This run uses the IHP SG13G2 PDK with a modified .lib file. The gates' delay, capacitance and power values were changed, so the results differ from those of the original IHP SG13G2. The other PDK files (.lef, .gds, wire RC) are unchanged.

===== src/rtl/smart_store_pkg.sv =====
`default_nettype none
// ============================================================================
// Module      : smart_store_pkg
// Description : Shared types and constants for the checkout scanner fabric:
//               arbiter state encoding, lookup status codes, data widths and
//               a saturating total accumulator helper.
// Revision    : 1.0 - initial release
// ============================================================================
package smart_store_pkg;

    localparam int TOTAL_W   = 14;
    localparam int PRICE_W   = 10;
    localparam int BARCODE_W = 16;

    typedef enum logic [1:0] {
        S_IDLE   = 2'd0,
        S_ISSUE  = 2'd1,
        S_WAIT   = 2'd2,
        S_UPDATE = 2'd3
    } state_t;

    localparam logic [1:0] ST_ADDED   = 2'b00;
    localparam logic [1:0] ST_UNKNOWN = 2'b01;
    localparam logic [1:0] ST_TIMEOUT = 2'b10;
    localparam logic [1:0] ST_INVALID = 2'b11;

    // Adds a zero-extended price to a running total, clamping at all-ones.
    function automatic logic [TOTAL_W-1:0] sat_add(
        input logic [TOTAL_W-1:0] total,
        input logic [PRICE_W-1:0] price
    );
        logic [TOTAL_W:0] sum;
        sum = {1'b0, total} + {{(TOTAL_W + 1 - PRICE_W){1'b0}}, price};
        return sum[TOTAL_W] ? {TOTAL_W{1'b1}} : sum[TOTAL_W-1:0];
    endfunction

endpackage
`default_nettype wire


===== src/rtl/rr_arbiter.sv =====
`default_nettype none
// ============================================================================
// Module      : rr_arbiter
// Description : Combinational round-robin grant. The search starts at the
//               lane after ptr (the last granted lane) and wraps around.
// Revision    : 1.0 - initial release
// ============================================================================
module rr_arbiter #(
    parameter int NUM_LANES = 4,
    parameter int PTR_W     = 2
) (
    input  logic [NUM_LANES-1:0] req,
    input  logic [PTR_W-1:0]     ptr,
    output logic [NUM_LANES-1:0] grant
);

    logic [PTR_W-1:0] w_idx;

    // Walk from the farthest lane back to the nearest; the nearest requester wins.
    always_comb begin
        grant = '0;
        w_idx = '0;
        for (int k = NUM_LANES; k >= 1; k--) begin
            w_idx = PTR_W'((int'(ptr) + k) % NUM_LANES);
            if (req[w_idx]) begin
                grant        = '0;
                grant[w_idx] = 1'b1;
            end
        end
    end

endmodule
`default_nettype wire


===== src/rtl/scan_arbiter.sv =====
`default_nettype none
// ============================================================================
// Module      : scan_arbiter
// Description : Shares one price-lookup port between NUM_LANES scanner lanes.
//               One transaction at a time: grant, issue lookup, wait for the
//               response (or time out), then update the lane total and ack.
// Revision    : 1.0 - initial release
// ============================================================================
module scan_arbiter
    import smart_store_pkg::*;
#(
    parameter int NUM_LANES = 4,
    parameter int TIMEOUT   = 15
) (
    input  logic                           clk,
    input  logic                           reset_n,
    input  logic [NUM_LANES-1:0]           lane_req,
    input  logic [BARCODE_W*NUM_LANES-1:0] lane_barcode,
    input  logic [NUM_LANES-1:0]           lane_clear,
    output logic [NUM_LANES-1:0]           lane_ack,
    output logic [1:0]                     ack_status,
    output logic [TOTAL_W*NUM_LANES-1:0]   lane_total,
    output logic                           pl_req,
    output logic [BARCODE_W-1:0]           pl_barcode,
    input  logic                           pl_valid,
    input  logic                           pl_hit,
    input  logic [PRICE_W-1:0]             pl_price,
    output logic                           busy
);

    localparam int PTR_W = (NUM_LANES > 1) ? $clog2(NUM_LANES) : 1;
    localparam int CNT_W = (TIMEOUT > 1) ? $clog2(TIMEOUT) : 1;

    state_t                 r_state;
    logic [PTR_W-1:0]       r_last;
    logic [NUM_LANES-1:0]   r_grant;
    logic [1:0]             r_status;
    logic [PRICE_W-1:0]     r_price;
    logic [CNT_W-1:0]       r_tmo;
    logic                   r_pl_req;
    logic [BARCODE_W-1:0]   r_pl_barcode;
    logic [NUM_LANES-1:0]   r_lane_ack;
    logic [1:0]             r_ack_status;

    logic [NUM_LANES-1:0]   w_req_eff;
    logic [NUM_LANES-1:0]   w_grant;
    logic [PTR_W-1:0]       w_grant_idx;
    logic [BARCODE_W-1:0]   w_sel_barcode;
    logic                   w_add;

    // A lane whose ack is on the wire this cycle is finished; its request may
    // still be high until the requester reacts, so keep it out of arbitration.
    assign w_req_eff = lane_req & ~r_lane_ack;

    rr_arbiter #(
        .NUM_LANES (NUM_LANES),
        .PTR_W     (PTR_W)
    ) u_rr (
        .req   (w_req_eff),
        .ptr   (r_last),
        .grant (w_grant)
    );

    // One-hot grant to lane index.
    always_comb begin
        w_grant_idx = '0;
        for (int i = 0; i < NUM_LANES; i++) begin
            if (w_grant[i]) w_grant_idx = PTR_W'(i);
        end
    end

    // Barcode of the lane currently being serviced.
    always_comb begin
        w_sel_barcode = '0;
        for (int i = 0; i < NUM_LANES; i++) begin
            if (r_last == PTR_W'(i)) w_sel_barcode = lane_barcode[BARCODE_W*i +: BARCODE_W];
        end
    end

    // Transaction sequencer with registered lookup and ack outputs.
    always_ff @(posedge clk or negedge reset_n) begin
        if (!reset_n) begin
            r_state      <= S_IDLE;
            r_last       <= PTR_W'(NUM_LANES - 1);
            r_grant      <= '0;
            r_status     <= ST_ADDED;
            r_price      <= '0;
            r_tmo        <= '0;
            r_pl_req     <= 1'b0;
            r_pl_barcode <= '0;
            r_lane_ack   <= '0;
            r_ack_status <= '0;
        end else begin
            r_pl_req     <= 1'b0;
            r_lane_ack   <= '0;
            r_ack_status <= '0;
            case (r_state)
                S_IDLE: begin
                    if (|w_req_eff) begin
                        r_grant <= w_grant;
                        r_last  <= w_grant_idx;
                        r_state <= S_ISSUE;
                    end
                end
                S_ISSUE: begin
                    r_pl_barcode <= w_sel_barcode;
                    r_tmo        <= '0;
                    if (w_sel_barcode != '0) begin
                        r_pl_req <= 1'b1;
                        r_state  <= S_WAIT;
                    end else begin
                        r_status <= ST_INVALID;
                        r_state  <= S_UPDATE;
                    end
                end
                S_WAIT: begin
                    if (pl_valid) begin
                        r_status <= pl_hit ? ST_ADDED : ST_UNKNOWN;
                        r_price  <= pl_price;
                        r_state  <= S_UPDATE;
                    end else if (r_tmo == CNT_W'(TIMEOUT - 1)) begin
                        r_status <= ST_TIMEOUT;
                        r_state  <= S_UPDATE;
                    end else begin
                        r_tmo <= r_tmo + 1'b1;
                    end
                end
                S_UPDATE: begin
                    r_lane_ack   <= r_grant;
                    r_ack_status <= r_status;
                    r_state      <= S_IDLE;
                end
                default: r_state <= S_IDLE;
            endcase
        end
    end

    assign w_add = (r_state == S_UPDATE) && (r_status == ST_ADDED);

    for (genvar g = 0; g < NUM_LANES; g++) begin : g_lane
        logic [TOTAL_W-1:0] r_total;

        // Per-lane total: clear beats a same-cycle accumulate.
        always_ff @(posedge clk or negedge reset_n) begin
            if (!reset_n) begin
                r_total <= '0;
            end else if (lane_clear[g]) begin
                r_total <= '0;
            end else if (w_add && r_grant[g]) begin
                r_total <= sat_add(r_total, r_price);
            end
        end

        assign lane_total[TOTAL_W*g +: TOTAL_W] = r_total;
    end

    assign lane_ack   = r_lane_ack;
    assign ack_status = r_ack_status;
    assign pl_req     = r_pl_req;
    assign pl_barcode = r_pl_barcode;
    assign busy       = (r_state != S_IDLE);

endmodule
`default_nettype wire


===== config.mk =====
export PLATFORM = ihp-sg13g2
export DESIGN_NAME = scan_arbiter
export DESIGN_NICKNAME = d
export VERILOG_FILES = /design/src/rtl/smart_store_pkg.sv /design/src/rtl/rr_arbiter.sv /design/src/rtl/scan_arbiter.sv
export SDC_FILE = /design/constraint.sdc
export NUM_CORES = 1
export LEC_CHECK = 0
export BUFFER_PORTS_ARGS = -buffer_cell sg13g2_buf_2
export CAP_MARGIN = 20
export CORE_ASPECT_RATIO = 0.75
export CORE_UTILIZATION = 25
export DETAILED_ROUTE_END_ITERATION = 16
export GPL_TIMING_DRIVEN = 0
export LIB_FILES = /design/modified/sg13g2_stdcell_typ_1p20V_25C.lib
export PLACE_DENSITY = 0.48
export SETUP_SLACK_MARGIN = 0.4
export SLEW_MARGIN = 20
export SYNTH_ARGS = -nofsm -noshare
export SYNTH_HDL_FRONTEND = slang
export SYNTH_SLANG_ARGS = --single-unit

===== constraint.sdc =====
create_clock -name clk -period 2.8 [get_ports clk]
set_clock_uncertainty 0.2 [all_clocks]
set_input_delay 0.14 -clock clk [delete_from_list [all_inputs] [get_ports clk]]
set_output_delay 0.14 -clock clk [all_outputs]
set_load 0.05 [all_outputs]

===== ihp-sg13g2_excerpts/config.mk =====
# From ihp-sg13g2/config.mk (excerpt)
# A value set with ?= is a default, which the design's own settings replace.
export DONT_USE_CELLS += \
sg13g2_lgcp_1 \
sg13g2_sighold \
sg13g2_slgcp_1 \
sg13g2_dfrbp_2
export MIN_ROUTING_LAYER    ?= Metal2
export MAX_ROUTING_LAYER    ?= Metal5

===== ihp-sg13g2_excerpts/tech.lef =====
# From ihp-sg13g2/lef/sg13g2_tech.lef (excerpt)
LAYER Metal2
  TYPE ROUTING ;
  DIRECTION VERTICAL ;
  PITCH 0.48 ;
  WIDTH 0.20 ;
END Metal2
LAYER Metal3
  TYPE ROUTING ;
  DIRECTION HORIZONTAL ;
  PITCH 0.42 ;
  WIDTH 0.20 ;
END Metal3
LAYER Metal4
  TYPE ROUTING ;
  DIRECTION VERTICAL ;
  PITCH 0.48 ;
  WIDTH 0.20 ;
END Metal4
LAYER Metal5
  TYPE ROUTING ;
  DIRECTION HORIZONTAL ;
  PITCH 0.42 ;
  WIDTH 0.20 ;
END Metal5
# From ihp-sg13g2/lef/sg13g2_stdcell.lef (excerpt)
SITE CoreSite
  CLASS CORE ;
  SIZE 0.48 BY 3.78 ;
END CoreSite

===== ihp-sg13g2_excerpts/setRC.tcl =====
# From ihp-sg13g2/setRC.tcl (excerpt)
# Resistance in kohm and capacitance in pF, per um of wire. Final timing uses extracted values instead.
set_layer_rc -layer Metal2 -resistance 2.53519E-03 -capacitance 1.69121E-04
set_layer_rc -layer Metal3 -resistance 1.54329E-03 -capacitance 1.82832E-04
set_layer_rc -layer Metal4 -resistance 6.31424E-04 -capacitance 1.66454E-04
set_layer_rc -layer Metal5 -resistance 6.84051E-04 -capacitance 8.57431E-05
set_wire_rc -signal -resistance 2.07259E-03 -capacitance 1.73072E-04
set_wire_rc -clock -resistance 2.48603E-03 -capacitance 1.44812E-04

===== ihp-sg13g2_excerpts/modified/cells.lib =====
/* Modified .lib (not the original IHP SG13G2 values) */
/* An excerpt, not the whole library; the values are the modified ones that the flow read. Cells:
   for some kinds of gate, the type with the most total area after synthesis of the first run. Some
   cells of the worst setup path after layout of the first run are included. Delay tables are given
   for some arcs of that path, cut to the rows and columns near its slews and loads. Further tables
   are examples, with their first few index points only. Everything else is left out. */
/* /design/modified/sg13g2_stdcell_typ_1p20V_25C.lib (modified) */
library (sg13g2_stdcell_typ_1p20V_25C) {
  delay_model : table_lookup;
  capacitive_load_unit (1,pf);
  leakage_power_unit : "1pW";
  time_unit : "1ns";
  voltage_unit : "1V";
  nom_voltage : 1.2;
  power_lut_template (POWER_7x7ds1) {
    variable_1 : input_transition_time;
    variable_2 : total_output_net_capacitance;
  }
  lu_table_template (TIMING_DELAY_7x7ds1) {
    variable_1 : input_net_transition;
    variable_2 : total_output_net_capacitance;
  }
  power_lut_template (passive_POWER_7x1ds1) {
    variable_1 : input_transition_time;
  }
  cell (sg13g2_a21oi_1) {
    area : 9.072;
    cell_leakage_power : 155.689;
    pin (Y) {
      direction : "output";
      function : "!((A1*A2)+B1)";
    }
    pin (A1) {
      direction : "input";
      capacitance : 0.00316462;
      rise_capacitance : 0.00313522;
      fall_capacitance : 0.00319402;
    }
    pin (A2) {
      direction : "input";
      capacitance : 0.00320196;
      rise_capacitance : 0.00325061;
      fall_capacitance : 0.00315332;
    }
    pin (B1) {
      direction : "input";
      capacitance : 0.0030222;
      rise_capacitance : 0.00309624;
      fall_capacitance : 0.00294818;
    }
  }
  cell (sg13g2_a21oi_2) {
    area : 14.5152;
    pin (Y) {
      direction : "output";
      function : "!((A1*A2)+B1)";
      timing () {
        related_pin : "A1";
        timing_sense : negative_unate;
        timing_type : combinational;
        cell_fall (TIMING_DELAY_7x7ds1) {
          index_1 ("0.0186, 0.0966");
          index_2 ("0.001, 0.0468, 0.078");
          values ( \
            "0.039704, 0.146992, 0.217608", \
            "0.0700963, 0.193226, 0.264349" \
          );
        }
      }
    }
    pin (A1) {
      direction : "input";
      capacitance : 0.00610369;
      rise_capacitance : 0.00604602;
      fall_capacitance : 0.00616136;
    }
    pin (A2) {
      direction : "input";
      capacitance : 0.00638429;
      rise_capacitance : 0.00647993;
      fall_capacitance : 0.00628866;
    }
    pin (B1) {
      direction : "input";
      capacitance : 0.00592212;
      rise_capacitance : 0.00607073;
      fall_capacitance : 0.00577349;
    }
  }
  cell (sg13g2_and2_1) {
    area : 9.072;
    cell_leakage_power : 214.672;
    pin (X) {
      direction : "output";
      function : "(A*B)";
      timing () {
        related_pin : "A";
        timing_sense : positive_unate;
        timing_type : combinational;
        cell_rise (TIMING_DELAY_7x7ds1) {
          index_1 ("0.0186, 0.0966");
          index_2 ("0.001, 0.0234, 0.039");
          values ( \
            "0.0808829, 0.1648, 0.218118", \
            "0.120154, 0.205259, 0.258484" \
          );
        }
      }
    }
    pin (A) {
      direction : "input";
      capacitance : 0.00211032;
      rise_capacitance : 0.00211183;
      fall_capacitance : 0.00210881;
    }
    pin (B) {
      direction : "input";
      capacitance : 0.00210498;
      rise_capacitance : 0.00214928;
      fall_capacitance : 0.00206067;
    }
  }
  cell (sg13g2_buf_1) {
    area : 7.2576;
    cell_leakage_power : 185.333;
    pin (X) {
      direction : "output";
      function : "A";
    }
    pin (A) {
      direction : "input";
      capacitance : 0.0024671;
      rise_capacitance : 0.00249908;
      fall_capacitance : 0.00243511;
    }
  }
  cell (sg13g2_buf_16) {
    area : 45.36;
    pin (X) {
      direction : "output";
      function : "A";
      timing () {
        related_pin : "A";
        timing_sense : positive_unate;
        timing_type : combinational;
        cell_rise (TIMING_DELAY_7x7ds1) {
          index_1 ("0.0186, 0.0966");
          index_2 ("0.001, 0.3744, 0.624");
          values ( \
            "0.0621263, 0.144236, 0.193143", \
            "0.103907, 0.187341, 0.236146" \
          );
        }
      }
    }
    pin (A) {
      direction : "input";
      capacitance : 0.0185844;
      rise_capacitance : 0.018896;
      fall_capacitance : 0.0182728;
    }
  }
  cell (sg13g2_dfrbpq_1) {
    area : 48.9888;
    cell_leakage_power : 995.506;
    pin (Q) {
      direction : "output";
      function : "IQ";
    }
    pin (CLK) {
      direction : "input";
      capacitance : 0.00321283;
      rise_capacitance : 0.00344445;
      fall_capacitance : 0.00294261;
      internal_power () {
        rise_power (passive_POWER_7x1ds1) {
          index_1 ("0.0186, 0.0966");
          values ( \
            "0.00740136, 0.00714254" \
          );
        }
      }
    }
    pin (D) {
      direction : "input";
      capacitance : 0.00164676;
      rise_capacitance : 0.00163505;
      fall_capacitance : 0.00165848;
    }
    pin (RESET_B) {
      direction : "input";
      capacitance : 0.00590053;
      rise_capacitance : 0.00591204;
      fall_capacitance : 0.00589092;
    }
    ff (IQ,IQN) {
      clear : "RESET_B'";
      clocked_on : "CLK";
      next_state : "D";
    }
  }
  cell (sg13g2_dfrbpq_2) {
    area : 50.8032;
    pin (Q) {
      direction : "output";
      function : "IQ";
      timing () {
        related_pin : "CLK";
        timing_sense : non_unate;
        timing_type : rising_edge;
        cell_rise (TIMING_DELAY_7x7ds1) {
          index_1 ("0.0186, 0.0966");
          index_2 ("0.001, 0.0468, 0.078");
          values ( \
            "0.139008, 0.198573, 0.234727", \
            "0.170173, 0.229732, 0.265858" \
          );
        }
      }
    }
    pin (CLK) {
      direction : "input";
      capacitance : 0.00322371;
      rise_capacitance : 0.00345572;
      fall_capacitance : 0.00295302;
    }
    pin (D) {
      direction : "input";
      capacitance : 0.001651;
      rise_capacitance : 0.00163946;
      fall_capacitance : 0.00166256;
    }
    pin (RESET_B) {
      direction : "input";
      capacitance : 0.00595164;
      rise_capacitance : 0.00596365;
      fall_capacitance : 0.00594162;
    }
    ff (IQ,IQN) {
      clear : "RESET_B'";
      clocked_on : "CLK";
      next_state : "D";
    }
  }
  cell (sg13g2_inv_1) {
    area : 5.4432;
    cell_leakage_power : 75.6038;
    pin (Y) {
      direction : "output";
      function : "!(A)";
    }
    pin (A) {
      direction : "input";
      capacitance : 0.00240866;
      rise_capacitance : 0.00245213;
      fall_capacitance : 0.0023652;
    }
  }
  cell (sg13g2_inv_16) {
    area : 34.4736;
    pin (Y) {
      direction : "output";
      function : "!(A)";
      timing () {
        related_pin : "A";
        timing_sense : negative_unate;
        timing_type : combinational;
        cell_fall (TIMING_DELAY_7x7ds1) {
          index_1 ("0.0186, 0.0966, 0.174");
          index_2 ("0.001, 0.3744");
          values ( \
            "0.0145626, 0.0583948", \
            "0.0266693, 0.0933024", \
            "0.03287, 0.119523" \
          );
        }
      }
    }
    pin (A) {
      direction : "input";
      capacitance : 0.0365741;
      rise_capacitance : 0.0372242;
      fall_capacitance : 0.0359239;
    }
  }
  cell (sg13g2_mux4_1) {
    area : 38.1024;
    cell_leakage_power : 492.874;
    pin (X) {
      direction : "output";
      function : "(A0*(!S0*!S1))+(A1*(S0*!S1))+(A2*(!S0*S1))+(A3*(S0*S1))";
      timing () {
        related_pin : "A0";
        timing_sense : positive_unate;
        timing_type : combinational;
        cell_rise (TIMING_DELAY_7x7ds1) {
          index_1 ("0.0186, 0.0966, 0.174");
          index_2 ("0.001, 0.0234");
          values ( \
            "0.182866, 0.288843", \
            "0.226693, 0.33285", \
            "0.263344, 0.370761" \
          );
        }
      }
      internal_power () {
        related_pin : "S1";
        rise_power (POWER_7x7ds1) {
          index_1 ("0.0186, 0.0966, 0.174");
          index_2 ("0.001, 0.0234");
          values ( \
            "0.00475934, 0.00495083", \
            "0.00494712, 0.00517905", \
            "0.00512116, 0.00529659" \
          );
        }
      }
    }
    pin (A0) {
      direction : "input";
      capacitance : 0.00292152;
      rise_capacitance : 0.00296717;
      fall_capacitance : 0.00287587;
    }
    pin (A1) {
      direction : "input";
      capacitance : 0.00289773;
      rise_capacitance : 0.00294058;
      fall_capacitance : 0.00285489;
    }
    pin (A2) {
      direction : "input";
      capacitance : 0.0029201;
      rise_capacitance : 0.00296394;
      fall_capacitance : 0.00287627;
    }
    pin (A3) {
      direction : "input";
      capacitance : 0.00298495;
      rise_capacitance : 0.00302756;
      fall_capacitance : 0.00294233;
    }
    pin (S0) {
      direction : "input";
      capacitance : 0.00866122;
      rise_capacitance : 0.0103222;
      fall_capacitance : 0.00700025;
    }
    pin (S1) {
      direction : "input";
      capacitance : 0.00526895;
      rise_capacitance : 0.00532697;
      fall_capacitance : 0.00521094;
    }
  }
  cell (sg13g2_nand2_1) {
    area : 7.2576;
    cell_leakage_power : 172.241;
    pin (Y) {
      direction : "output";
      function : "!(A*B)";
      timing () {
        related_pin : "B";
        timing_sense : negative_unate;
        timing_type : combinational;
        cell_fall (TIMING_DELAY_7x7ds1) {
          index_1 ("0.0186, 0.0966");
          index_2 ("0.001, 0.0234");
          values ( \
            "0.0336585, 0.123048", \
            "0.0573066, 0.158458" \
          );
        }
      }
    }
    pin (A) {
      direction : "input";
      capacitance : 0.00297251;
      rise_capacitance : 0.00301547;
      fall_capacitance : 0.00292955;
    }
    pin (B) {
      direction : "input";
      capacitance : 0.00306746;
      rise_capacitance : 0.00318891;
      fall_capacitance : 0.00294601;
    }
  }
  cell (sg13g2_nor2_1) {
    area : 7.2576;
    cell_leakage_power : 135.995;
    pin (Y) {
      direction : "output";
      function : "!(A+B)";
      timing () {
        related_pin : "A";
        timing_sense : negative_unate;
        timing_type : combinational;
        cell_rise (TIMING_DELAY_7x7ds1) {
          index_1 ("0.0186, 0.0966");
          index_2 ("0.001, 0.0234, 0.039");
          values ( \
            "0.0411089, 0.169459, 0.257442", \
            "0.0642984, 0.199959, 0.288239" \
          );
        }
      }
    }
    pin (A) {
      direction : "input";
      capacitance : 0.00361841;
      rise_capacitance : 0.00358449;
      fall_capacitance : 0.00365232;
    }
    pin (B) {
      direction : "input";
      capacitance : 0.00347368;
      rise_capacitance : 0.0035614;
      fall_capacitance : 0.00338595;
    }
  }
  cell (sg13g2_o21ai_1) {
    area : 9.072;
    cell_leakage_power : 245.682;
    pin (Y) {
      direction : "output";
      function : "!((A1+A2)*B1)";
      timing () {
        related_pin : "A1";
        timing_sense : negative_unate;
        timing_type : combinational;
        cell_rise (TIMING_DELAY_7x7ds1) {
          index_1 ("0.0186, 0.0966, 0.174");
          index_2 ("0.001, 0.0234");
          values ( \
            "0.0741941, 0.248226", \
            "0.105837, 0.284196", \
            "0.126411, 0.314979" \
          );
        }
      }
    }
    pin (A1) {
      direction : "input";
      capacitance : 0.00367499;
      rise_capacitance : 0.00377596;
      fall_capacitance : 0.00357402;
    }
    pin (A2) {
      direction : "input";
      capacitance : 0.00364125;
      rise_capacitance : 0.00384502;
      fall_capacitance : 0.00343749;
    }
    pin (B1) {
      direction : "input";
      capacitance : 0.0034985;
      rise_capacitance : 0.00359659;
      fall_capacitance : 0.00340041;
    }
  }
  cell (sg13g2_or2_1) {
    area : 9.072;
    cell_leakage_power : 212.556;
    pin (X) {
      direction : "output";
      function : "(A+B)";
      timing () {
        related_pin : "A";
        timing_sense : positive_unate;
        timing_type : combinational;
        cell_rise (TIMING_DELAY_7x7ds1) {
          index_1 ("0.0186, 0.0966, 0.174");
          index_2 ("0.001, 0.0234");
          values ( \
            "0.0704584, 0.152926", \
            "0.116913, 0.200035", \
            "0.146871, 0.23108" \
          );
        }
      }
    }
    pin (A) {
      direction : "input";
      capacitance : 0.00269094;
      rise_capacitance : 0.00268064;
      fall_capacitance : 0.00270123;
    }
    pin (B) {
      direction : "input";
      capacitance : 0.00250386;
      rise_capacitance : 0.00256037;
      fall_capacitance : 0.00244734;
    }
  }
  cell (sg13g2_xnor2_1) {
    area : 14.5152;
    cell_leakage_power : 198.662;
    pin (Y) {
      direction : "output";
      function : "!(A^B)";
      timing () {
        related_pin : "B";
        timing_sense : non_unate;
        timing_type : combinational;
        cell_rise (TIMING_DELAY_7x7ds1) {
          index_1 ("0.0186, 0.0966, 0.174");
          index_2 ("0.001, 0.0234");
          values ( \
            "0.0490256, 0.187418", \
            "0.0784567, 0.224872", \
            "0.0969146, 0.260517" \
          );
        }
      }
      internal_power () {
        related_pin : "B";
        rise_power (POWER_7x7ds1) {
          index_1 ("0.0186, 0.0966, 0.174");
          index_2 ("0.001, 0.0234");
          values ( \
            "0.00715919, 0.00712944", \
            "0.00685572, 0.00699761", \
            "0.00686075, 0.00701015" \
          );
        }
      }
    }
    pin (A) {
      direction : "input";
      capacitance : 0.0047223;
      rise_capacitance : 0.00475018;
      fall_capacitance : 0.00469442;
    }
    pin (B) {
      direction : "input";
      capacitance : 0.00427418;
      rise_capacitance : 0.00429207;
      fall_capacitance : 0.00425629;
    }
  }
}

(results with the modified .lib)
# Use of the excerpt's cells after synthesis of the first run
synth_cells_by_type:
  columns: ["cell_type", "n", "area_um2"]
  rows:
  - ["dfrbpq_1", 103, 5045.8]
  - ["xnor2_1", 63, 914.5]
  - ["mux4_1", 16, 609.6]
  - ["nor2_1", 76, 551.6]
  - ["o21ai_1", 50, 453.6]
  - ["a21oi_1", 47, 426.4]
  - ["nand2_1", 55, 399.2]
  - ["buf_1", 40, 290.3]
  - ["and2_1", 25, 226.8]
  - ["inv_1", 35, 190.5]
  - ["or2_1", 18, 163.3]
  - ["a21oi_2", 2, 29.0]
  - ["types not in the excerpt (24)", 202, 2541.7]
  - ["all cells", 732, 11842.3]

# Slew, load and delay along the final worst setup path of the first run
# With extracted wires. A load is pins plus wire; the timer also models wire resistance, so a delay can differ from the table's value at that load.
layout_launch:
  path_kind: "register to register"
  launch_clock_arrival_ns: 0.3562
layout_arcs:
  columns: ["cell_type", "arc", "edge_in_out", "wire_delay_in_ns", "input_transition_ns", "load_pF", "cell_delay_ns", "out_arrival_ns"]
  rows:
  - ["dfrbpq_2", "CLK->Q", "rise->rise", 0.0000, 0.0352, 0.0101, 0.1574, 0.5136]
  - ["buf_8", "A->X", "rise->rise", 0.0000, 0.0289, 0.0232, 0.0772, 0.5908]
  - ["buf_16", "A->X", "rise->rise", 0.0002, 0.0277, 0.0782, 0.0823, 0.6733]
  - ["inv_16", "A->Y", "rise->fall", 0.0049, 0.0368, 0.0266, 0.0206, 0.6988]
  - ["o21ai_1", "A1->Y", "fall->rise", 0.0010, 0.0121, 0.0100, 0.1412, 0.8410]
  - ["buf_1", "A->X", "rise->rise", 0.0001, 0.1455, 0.0036, 0.1154, 0.9564]
  - ["buf_1", "A->X", "rise->rise", 0.0000, 0.0329, 0.0054, 0.0764, 1.0328]
  - ["buf_1", "A->X", "rise->rise", 0.0001, 0.0353, 0.0032, 0.0702, 1.1031]
  - ["buf_1", "A->X", "rise->rise", 0.0000, 0.0261, 0.0044, 0.0696, 1.1728]
  - ["buf_1", "A->X", "rise->rise", 0.0000, 0.0305, 0.0040, 0.0706, 1.2434]
  - ["buf_1", "A->X", "rise->rise", 0.0000, 0.0293, 0.0034, 0.0682, 1.3116]
  - ["buf_1", "A->X", "rise->rise", 0.0000, 0.0269, 0.0040, 0.0690, 1.3806]
  - ["[4 not listed]", null, null, null, null, null, null, null]
  - ["buf_1", "A->X", "rise->rise", 0.0000, 0.0274, 0.0052, 0.0729, 1.7505]
  - ["buf_1", "A->X", "rise->rise", 0.0000, 0.0339, 0.0081, 0.0856, 1.8361]
  - ["buf_2", "A->X", "rise->rise", 0.0001, 0.0467, 0.0070, 0.0875, 1.9237]
  - ["buf_1", "A->X", "rise->rise", 0.0001, 0.0301, 0.0038, 0.0696, 1.9934]
  - ["buf_1", "A->X", "rise->rise", 0.0000, 0.0283, 0.0038, 0.0687, 2.0622]
  - ["buf_1", "A->X", "rise->rise", 0.0000, 0.0281, 0.0055, 0.0742, 2.1364]
  - ["buf_2", "A->X", "rise->rise", 0.0000, 0.0352, 0.0143, 0.0938, 2.2302]
  - ["a21oi_2", "A1->Y", "rise->fall", 0.0002, 0.0444, 0.0051, 0.0598, 2.2902]
  - ["xnor2_1", "B->Y", "fall->rise", 0.0000, 0.0442, 0.0036, 0.0750, 2.3652]
  - ["nand2_1", "B->Y", "rise->fall", 0.0000, 0.0674, 0.0062, 0.0710, 2.4362]
  - ["xor2_1", "B->X", "fall->fall", 0.0001, 0.0630, 0.0044, 0.1124, 2.5487]
  - ["o21ai_1", "A2->Y", "fall->rise", 0.0000, 0.0548, 0.0022, 0.0900, 2.6388]
layout_capture:
  arrival_time_ns: 2.6388
  t_required_ns: 2.8478
  setup_slack_ns: 0.2090

(results with the modified .lib)
==> impl.org, run 1 <==
** Setup path
- Standard cell with the maximum stage delay on the critical path :: dfrbpq_2
- The setup check on the worst reg-to-reg path leaves a slack of 0.21 ns.
- Critical Path Source Type :: register
- Worst endpoint data arrival time :: 2.64 ns
- Worst reg2reg path endpoint :: g_lane[1].r_total[3]$_DFFE_PN0P_
- Largest fanout on the critical path :: 5
- CP max stage delay :: 0.16 ns
- Required time of the worst setup path :: 2.85 ns
- Critical path start-end classification :: register to register
- The number of cells on the worst reg-to-reg path is 27.
- Together, buffers and inverters on the worst path number 21.
- Among cell families on the critical path, the largest total delay comes from buffers and inverters.
- Category of the worst setup path capture point :: register
- Top cell by count, worst path :: buf_1
- Start of the worst register-to-register path :: r_price[1]$_DFFE_PN0P_

** Route
- Before antenna repair, the detailed router went through 4 iterations.
- DRC Markers :: 0
- The count of nets left with antenna violations once routing finished came out at 0.
- The final layout contains routed wiring with a total length of between 30000 and 40000 um.
- Average vias per placed instance :: between 5 and 6
- Dividing the detail-routed wire length by the instance count gives 32.0 um.
- Total number of vias :: 6235
- In this run, the number of DRC markers left after iteration 0 of detailed routing was 207.

** Floorplan
- X dimension of the die :: 286 um
- Tap Cells :: 0
- In this run the count of I/O pins placed on the die edge is about 170.
- Die Area :: 0.0640 sq mm
- For this configuration, the core starts out at a cell density of 0.255.
- Std-Cell Core Area :: 0.0465 sq mm
- Die outline height :: 223 um
- Placement Rows :: 49

** Power and ir drop
- The share of total power dissipated in combinational logic is 0.407.
- The design draws 4860 uW.
- For this design the static power due to leakage is 2.34 uW.
- For this design the ratio of total power to cell area is between 300 and 400 mW/mm^2.
- Reported net switching power :: 1950 uW
- Of the total power, the share spent switching nets is 0.402.
- VDD sags by at most 13600 uV.
- Portion of total power attributed to the clock network :: 0.232
- Pint :: approximately 2900 uW
- The share of total power dissipated in sequential elements is 0.361.

** STA
- At the pin with the least slew margin, the transition time is 0.404 ns.
- Subtracting the final worst setup slack from the clock period gives ~2.6 ns.
- Measured against its own limit, the worst slew margin works out to 0.839.
- The final max-slew violation count is 0.
- Setup repair after global routing missed its margin :: yes
- Final critical-path setup slack :: 0.209 ns
- The max-fanout violation count is 1.
- Ratio of final minimum period to clock period :: 0.925
- Final hold analysis gives a worst-case slack of -0.000990 ns.
- Final hold violations :: 1
- Setup violations remaining at the end of the flow were counted as 0.
- Setup total negative slack on the finished layout was measured at 0 ns.
- Peak clock frequency supported by timing :: 386 MHz

** Synthesis
- Counting every instance in the synthesized netlist gives 732.
- By count the netlist is led by dfrbpq_1 (103), nor2_1 (76), xnor2_1 (63), nand2_1 (55), o21ai_1 (50).
- The share of synthesized area in the top cell type comes to 0.426.
- Total of warnings raised by yosys :: 1
- Proportion of synthesized chip area in sequential cells :: 0.426
- The synthesized design contains about 100 register bits.
- Of all cell types, the one taking the most synthesized area is dfrbpq_1.
- By area, the combinational part of the netlist is dominated by simple AND/OR/NAND/NOR gates.
- Simple-gate share of the synthesized area :: 0.208
- Largest cells by area after synthesis :: dfrbpq_1 (43%), xnor2_1 (7.7%), mux4_1 (5.1%)
- Summing every instance area after synthesis gives 0.0118 sq mm.
- A synthesized cell averages 16.2 sq um.
- Cell with the most instances after synthesis :: dfrbpq_1
- Compound-cell area share of the yosys netlist :: 0.129
- Counting distinct cell types in the post-synthesis netlist gives 36.
- After synthesis, the share of cell area in mux cells is 0.0974.
- Post-synth net total :: 818
- Of the total synthesized cell area, the portion taken by XOR and XNOR cells is 0.0858.
- In the synthesized netlist the dominant register cell turns out to be dfrbpq_1.

** Global routing
- Entering global routing, the biggest net connects 17 pins.
- Vias in the first global route :: approximately 6500
- The first global-routing pass estimated 49000 um of wire.
- Global route overflow :: 0
- GR Layer Usage Metal2 :: 0.143
- In the global route stage, Metal3 resource usage came out at 0.129.
- Number of antenna violations at the first check in global routing :: 0
- For this run, the total global-route usage over all layers was measured as 0.0681.
- Busiest layer in global routing :: Metal2
- For this run, global-route usage on Metal4 was measured as 0.

** Cells and area
- Of the cells placed in the final design, the portion with a size suffix greater than 1 is 0.238.
- For this run, the post-layout net count is 1133.
- The number of antenna diodes in the final layout is 0.
- Once layout is complete, the cells apart from fillers number 1054.
- Area delta synth->final :: 32.4%

** Worst hold path
- Hold Path Class :: input port to async pin

** Placement
- Routability-driven placement finished with a final weighted congestion of between 0.4 and 0.5.
- Buffers placed on the I/O ports in this run total 163.
- Placed insts :: about 940
- Detailed placement ended at an HPWL of 26400 um.
- Prior to clock tree synthesis, the placed netlist has a worst setup slack of -0.246 ns.

** Clock network
- Clock buffer count from CTS :: 17
- The cell sitting at the root of the clock tree is a buf_8.
- TritonCTS built the clock tree.
- Clock tree sinks :: between 100 and 150
- Largest buffer count on any clock path :: 2
- Clock-pin slew was measured on the worst setup and hold paths at 0.04 ns.
- At the later pin of the worst-skew pair, clock insertion delay measures 0.36 ns.
- H-tree levels :: 4

** Flow run
- Max-cap violations :: 0

** Run status
- Violated checks :: negative hold slack, max-fanout violations
- Result of the run :: finished, violations left
[cells in the final DEF, fill, tap and decap left out, types with 3 or more instances in the layout]
cell	netlist	routed
xnor2_1	63	63
and2_1	25	25
nor2b_1	8	7
buf_1	40	123
nor4_1	9	5
and4_1	6	6
or2_1	18	18
mux2_1	30	30
nand3b_1	3	3
buf_4	3	12
nor4_2	1	5
or4_1	3	3
nand3_1	24	24
a21o_1	22	22
o21ai_1	50	50
dfrbpq_1	103	100
nand2b_1	9	9
a21oi_1	47	43
xor2_1	7	7
a221oi_1	17	17
buf_16	0	18
nor3_1	22	20
nand2_1	55	55
mux4_1	16	16
a22oi_1	8	8
inv_1	35	35
and3_1	9	9
buf_8	3	11
nand4_1	8	8
a21oi_2	2	6
nor2_1	76	76
dfrbpq_2	0	3
dlygate4sd3_1	0	19
buf_2	4	189
[metrics by stage]
stage / hold slack, ns / util / cell area, sq um
after floorplan: -0.0101 / - / 11800
after global placement: 0.0493 / 0.286 / 13300
after detailed placement: 0.0480 / 0.294 / 13700
after CTS: 0.0175 / 0.331 / 15400
after global routing: 0.0285 / 0.337 / 15700
final: -0.000990 / 0.337 / 15700
[flip-flops by register name, summed over array words and instances, names as in the netlist, 2 cells and up]
register and count:
g_lane.r_total 56, r_status 2, r_state 2, r_grant 4
lane_ack 4, r_price 10, pl_barcode 16, r_last 2
ack_status 2, r_tmo 4
[timing repair]
item / CTS / global route
setup buffers: 44 / 21
cloned: 0 / 0
hold endpoints to repair: 37 / 0
pin swaps: 18 / 25
endpoints found under the setup margin: 60 / 47
hold buffers: 19 / 0
resized for setup: 47 / 28
[layout make-up]
| type | count | area [sq um] |
|---|---|---|
| Buffer | 50 | 488 |
| Clock buffer | 26 | 831 |
| Inverter | 36 | 225 |
| Fill cell | 3066 | 30800 |
| Multi-Input combinational cell | 543 | 6240 |
| Sequential cell | 103 | 5050 |
| Timing Repair Buffer | 296 | 2850 |
[power groups by stage]
| stage | Sequential [uW] | Clock, uW | Combinational (uW) |
|---|---|---|---|
| finish | 1760 | 1130 | 1980 |
| global route | 1780 | 1210 | 2140 |
| CTS | 1760 | 1160 | 1910 |
| detailed placement | 1770 | 0 | 1800 |
| global placement | 1770 | 0 | 1720 |
| floorplan | 1960 | 0 | 982 |
[worst reg2reg max path: stages (launching register included)]
cell      delay (ns)
dfrbpq_2        0.16
buf_8           0.08
buf_16          0.08
inv_16          0.03
o21ai_1         0.14
buf_1           0.12
buf_1           0.08
buf_1           0.07
buf_1           0.07
buf_1           0.07
buf_1           0.07
buf_1           0.07
buf_1           0.07
buf_1           0.08
buf_1           0.08
buf_1           0.07
buf_1           0.07
buf_1           0.09
buf_2           0.09
buf_1           0.07
buf_1           0.07
buf_1           0.07
buf_2           0.09
a21oi_2         0.06
xnor2_1         0.08
nand2_1         0.07
xor2_1          0.11
o21ai_1         0.09
[routing by layer]
| layer | vias to the layer above | wire length [um] |
|---|---|---|
| Metal3 | 73 | 16900 |
| Metal1 | 3272 | - |
| Metal4 | 0 | 425 |
| Metal5 | - | 0 |
| Metal2 | 2890 | 16400 |
[worst max-delay path by stage]
stage,to,depth (start not counted),from,slack (ns)
final,g_lane[1].r_total[3]$_DFFE_PN0P_,27,r_price[1]$_DFFE_PN0P_,0.21
after global routing,g_lane[1].r_total[3]$_DFFE_PN0P_,27,r_price[1]$_DFFE_PN0P_,0.04
after CTS,g_lane[1].r_total[3]$_DFFE_PN0P_,27,r_price[1]$_DFFE_PN0P_,0.37
after detailed placement,g_lane[1].r_total[4]$_DFFE_PN0P_,15,r_price[1]$_DFFE_PN0P_,-0.25
after global placement,r_status[0]$_DFFE_PN0P_,8,r_last[1]$_DFFE_PN1P_,0.14
after floorplan,g_lane[1].r_total[1]$_DFFE_PN0P_,12,g_lane[1].r_total[0]$_DFFE_PN0P_,0.52
[kinds of logic after synthesis]
kind of cell | Yosys count
buffers and inverters | 86
xor gates and xnor gates | 70
muxes | 46
AOI/OAI and AO/OA | 146
DFF | 103
and+or+nand+nor | 281
No activity file was read; power rests on OpenSTA's default activity.
==> run 2, diff against run 1 <==
--- a/config.mk
+++ b/config.mk
@@ -13,6 +13,7 @@
 export GPL_TIMING_DRIVEN = 0
 export LIB_FILES = /design/modified/sg13g2_stdcell_typ_1p20V_25C.lib
 export PLACE_DENSITY = 0.48
+export RECOVER_POWER = 50
 export SETUP_SLACK_MARGIN = 0.4
 export SLEW_MARGIN = 20
 export SYNTH_ARGS = -nofsm -noshare
(results with the modified .lib)
==> impl.org, run 2 (synthesis results as in run 1) <==
** Floorplan
- Tap Cells :: 0
- Placement Rows :: 49
- The core region is 0.0465 sq mm.
- The floorplan step defined a die boundary enclosing 0.0640 sq mm.
- For this configuration, the core starts out at a cell density of 0.255.
- Measured along the x axis, the die boundary spans 286 um.
- Die outline height :: 223 um
- Boundary Pins :: 166

** Setup path
- The slowest stage of the critical path belongs to the cell dfrbpq_2.
- STA classifies the critical path endpoint as a register.
- The startpoint identified for the worst register-to-register timing path is r_price[1]$_DFFE_PN0P_.
- Required time of the worst setup path :: 2.85 ns
- Worst r2r path cells :: 27
- Top cell by count, worst path :: buf_1
- The worst setup path is launched from a register.
- Crit. Startpoint :: r_price[1]$_DFFE_PN0P_
- The endpoint identified for the worst register-to-register timing path is g_lane[1].r_total[3]$_DFFE_PN0P_.
- The critical path is of the register to register type.
- Data on the critical path arrives at its endpoint at between 2 and 3 ns.
- On the worst path, the slowest cell contributes a delay of 0.16 ns.
- The critical path ends at g_lane[1].r_total[3]$_DFFE_PN0P_.
- Worst-case register-to-register setup slack :: about 0.21 ns
- In this run the worst path has a maximum fanout of 5.

** Worst hold path
- The min-delay analysis places its worst path in the category register to register.

** Cells and area
- Of the cells placed in the final design, the portion with a size suffix greater than 1 is 0.181.
- g_lane.r_total holds more flip-flops than any other register.
- Relative to the synthesized area, the layout overhead comes to 31.5%.
- Max reg flops :: 56
- The library cell used most frequently in the layout, excluding fill and tap cells, is buf_1.
- Antenna fix cells :: 0
- Excluding fillers, the count of instances in the completed layout stands at 1054.
- Most used cells in the layout excluding fill and tap cells :: buf_1 (183), buf_2 (129), dfrbpq_1 (100)
- Fin area :: 0.0156 sq mm
- The final layout contains 1133 nets.

** Route
- In this run the remaining antenna-violating nets after routing total 0.
- For this block, the initial DRC count from the detailed router was 232.
- Dividing the detail-routed via count by the number of cells gives 5.91.
- Dividing the detail-routed wire length by the instance count gives 31.9 um.
- Wires add up to 33600 um.
- For this run, design rule violations remaining after detail routing come to 0.
- First drt pass iteration count :: 4
- Total number of vias :: 6234

** STA
- For the final routed database, the setup TNS stands at 0 ns.
- Minimum period implied by the final worst setup slack :: 2.59 ns
- Max_slew headroom :: 0.842
- The final max-slew violation count came to 0.
- Setup repair after global routing could not meet its margin everywhere.
- The worst path meets setup with between 0.2 and 0.25 ns of slack.
- Of the available clock period, the critical path in the final layout requires 0.926.
- Peak clock frequency supported by timing :: 385 MHz
- Setup violations remaining at the end of the flow were counted as 0.
- Transition time at the pin with the least slew margin :: 0.396 ns
- Final hold violations :: 0
- Number of max-fanout violations in the final report :: 1

** Global routing
- Global route overflow :: 0
- The initial antenna violation count came to 0.
- Maximum number of pins on one net before global-route repair :: 17
- The number of global-route vias before repair came to 6516.
- Across every metal layer, demand over resource in global routing totals 0.0681.
- The first global-routing pass estimated between 40000 and 50000 um of wire.

** Placement
- Routability-driven placement finished with a final weighted congestion of 0.484.
- Timing analysis after detailed placement gives a worst setup slack of -0.246 ns.
- Detailed placement finished with a half-perimeter wire length of 26400 um.
- Placed cell area :: 0.0137 sq mm
- Placed insts :: 944
- Input and output buffers added on the ports amount to about 160.

** Power and ir drop
- In this run the static leakage power is roughly 2.3 uW.
- The share of total power dissipated in combinational logic is 0.403.
- Areal power density over the cells :: 311 mW/mm^2
- Power comes to 4840 uW.
- Pint :: 2880 uW
- Of the total power, the share spent switching nets is 0.404.
- Portion of total power attributed to sequential cells :: 0.363
- Of the total power, the clock network draws 0.234.
- In this run the power spent charging and discharging nets is roughly 2000 uW.
- Across the VDD grid, the largest voltage drop is between 10000 and 15000 uV.

** Clock network
- The longest clock path from root to sink contains 2 buffers.
- TritonCTS built the clock tree.
- The clock net in this run drives a total of around 100 sinks.
- Clock buffer count from CTS :: 17
- Buffer cell driving the clock tree root :: buf_8
- H-tree levels :: 4
- Clock latency on the worst-skew pair, taken at its later pin, is 0.36 ns.
- Clock-pin transition on the worst setup and hold timing paths :: roughly 0.04 ns

** Flow run
- The tool flagged a number of max-cap violations equal to 0.

** Run status
- Result of the run :: finished, violations left
- Violated checks :: max-fanout violations
==> run 2: cell types whose count changed in the layout (fill, tap and decap cells not counted) <==
cell	change
buf_1	+60
buf_2	-60
==> run 2: what timing repair did <==
action                                  CTS  global route
gates resized for setup                  47            28
pin swaps                                18            25
endpoints found under the hold margin    37             0
setup buffers                            44            21
endpoints found under the setup margin   60            47
hold buffers                             19             0
==> run 2: metrics by stage <==
stage | util | hold WS, ns
2_1_floorplan | - | -0.0101
3_3_place_gp | 0.286 | 0.0493
3_5_place_dp | 0.294 | 0.0480
4_1_cts | 0.331 | 0.0175
5_1_grt | 0.335 | 0.0285
6_report | 0.335 | 0.0595
==> run 2: power by group through the flow <==
| stage | Clock [uW] | Combinational (uW) | Sequential, uW |
|---|---|---|---|
| 5_1_grt | 1210 | 2120 | 1780 |
| 3_5_place_dp | 0 | 1800 | 1770 |
| 3_3_place_gp | 0 | 1720 | 1770 |
| 6_report | 1130 | 1950 | 1760 |
| 4_1_cts | 1160 | 1910 | 1760 |
| 2_1_floorplan | 0 | 982 | 1960 |
==> run 2: area by class of cell <==
type                       instances  area (sq um)
timing repair buffer             296          2740
fill                            3090         30900
clock buffer                      26           831
buffer                            50           486
inverter                          36           225
multi-input combinational        543          6240
sequential                       103          5050
==> run 2: how the worst min path moves through the flow <==
stage                                        from                                end  slack [ns]  depth (start not counted)
final                     r_status[1]$_DFFE_PN0P_            r_status[1]$_DFFE_PN0P_        0.06                          2
after detailed placement  r_status[1]$_DFFE_PN0P_            r_status[1]$_DFFE_PN0P_        0.05                          2
after global routing             lane_barcode[42]         pl_barcode[10]$_DFFE_PN0P_        0.03                          3
after CTS                        lane_barcode[42]         pl_barcode[10]$_DFFE_PN0P_        0.02                          3
after global placement    r_status[1]$_DFFE_PN0P_            r_status[1]$_DFFE_PN0P_        0.05                          2
after floorplan                     lane_clear[0]  g_lane[0].r_total[13]$_DFFE_PN0P_       -0.01                          1
==> run 2: layer usage <==
layer   up-vias  track usage  wire [um]
Metal3       71        0.129      16900
Metal1     3273            -          -
Metal5        -            0          0
Metal2     2890        0.143      16400
Metal4        0            0        363
==> run 2: critical path, delay by kind of cell (launching register included) <==
kind / cells / cell delay (ns)
flip-flops: 1 / 0.16
AND/OR/NAND/NOR: 1 / 0.07
AO/OA/AOI/OAI: 3 / 0.29
XOR/XNOR: 2 / 0.19
buffers and inverters: 21 / 1.58
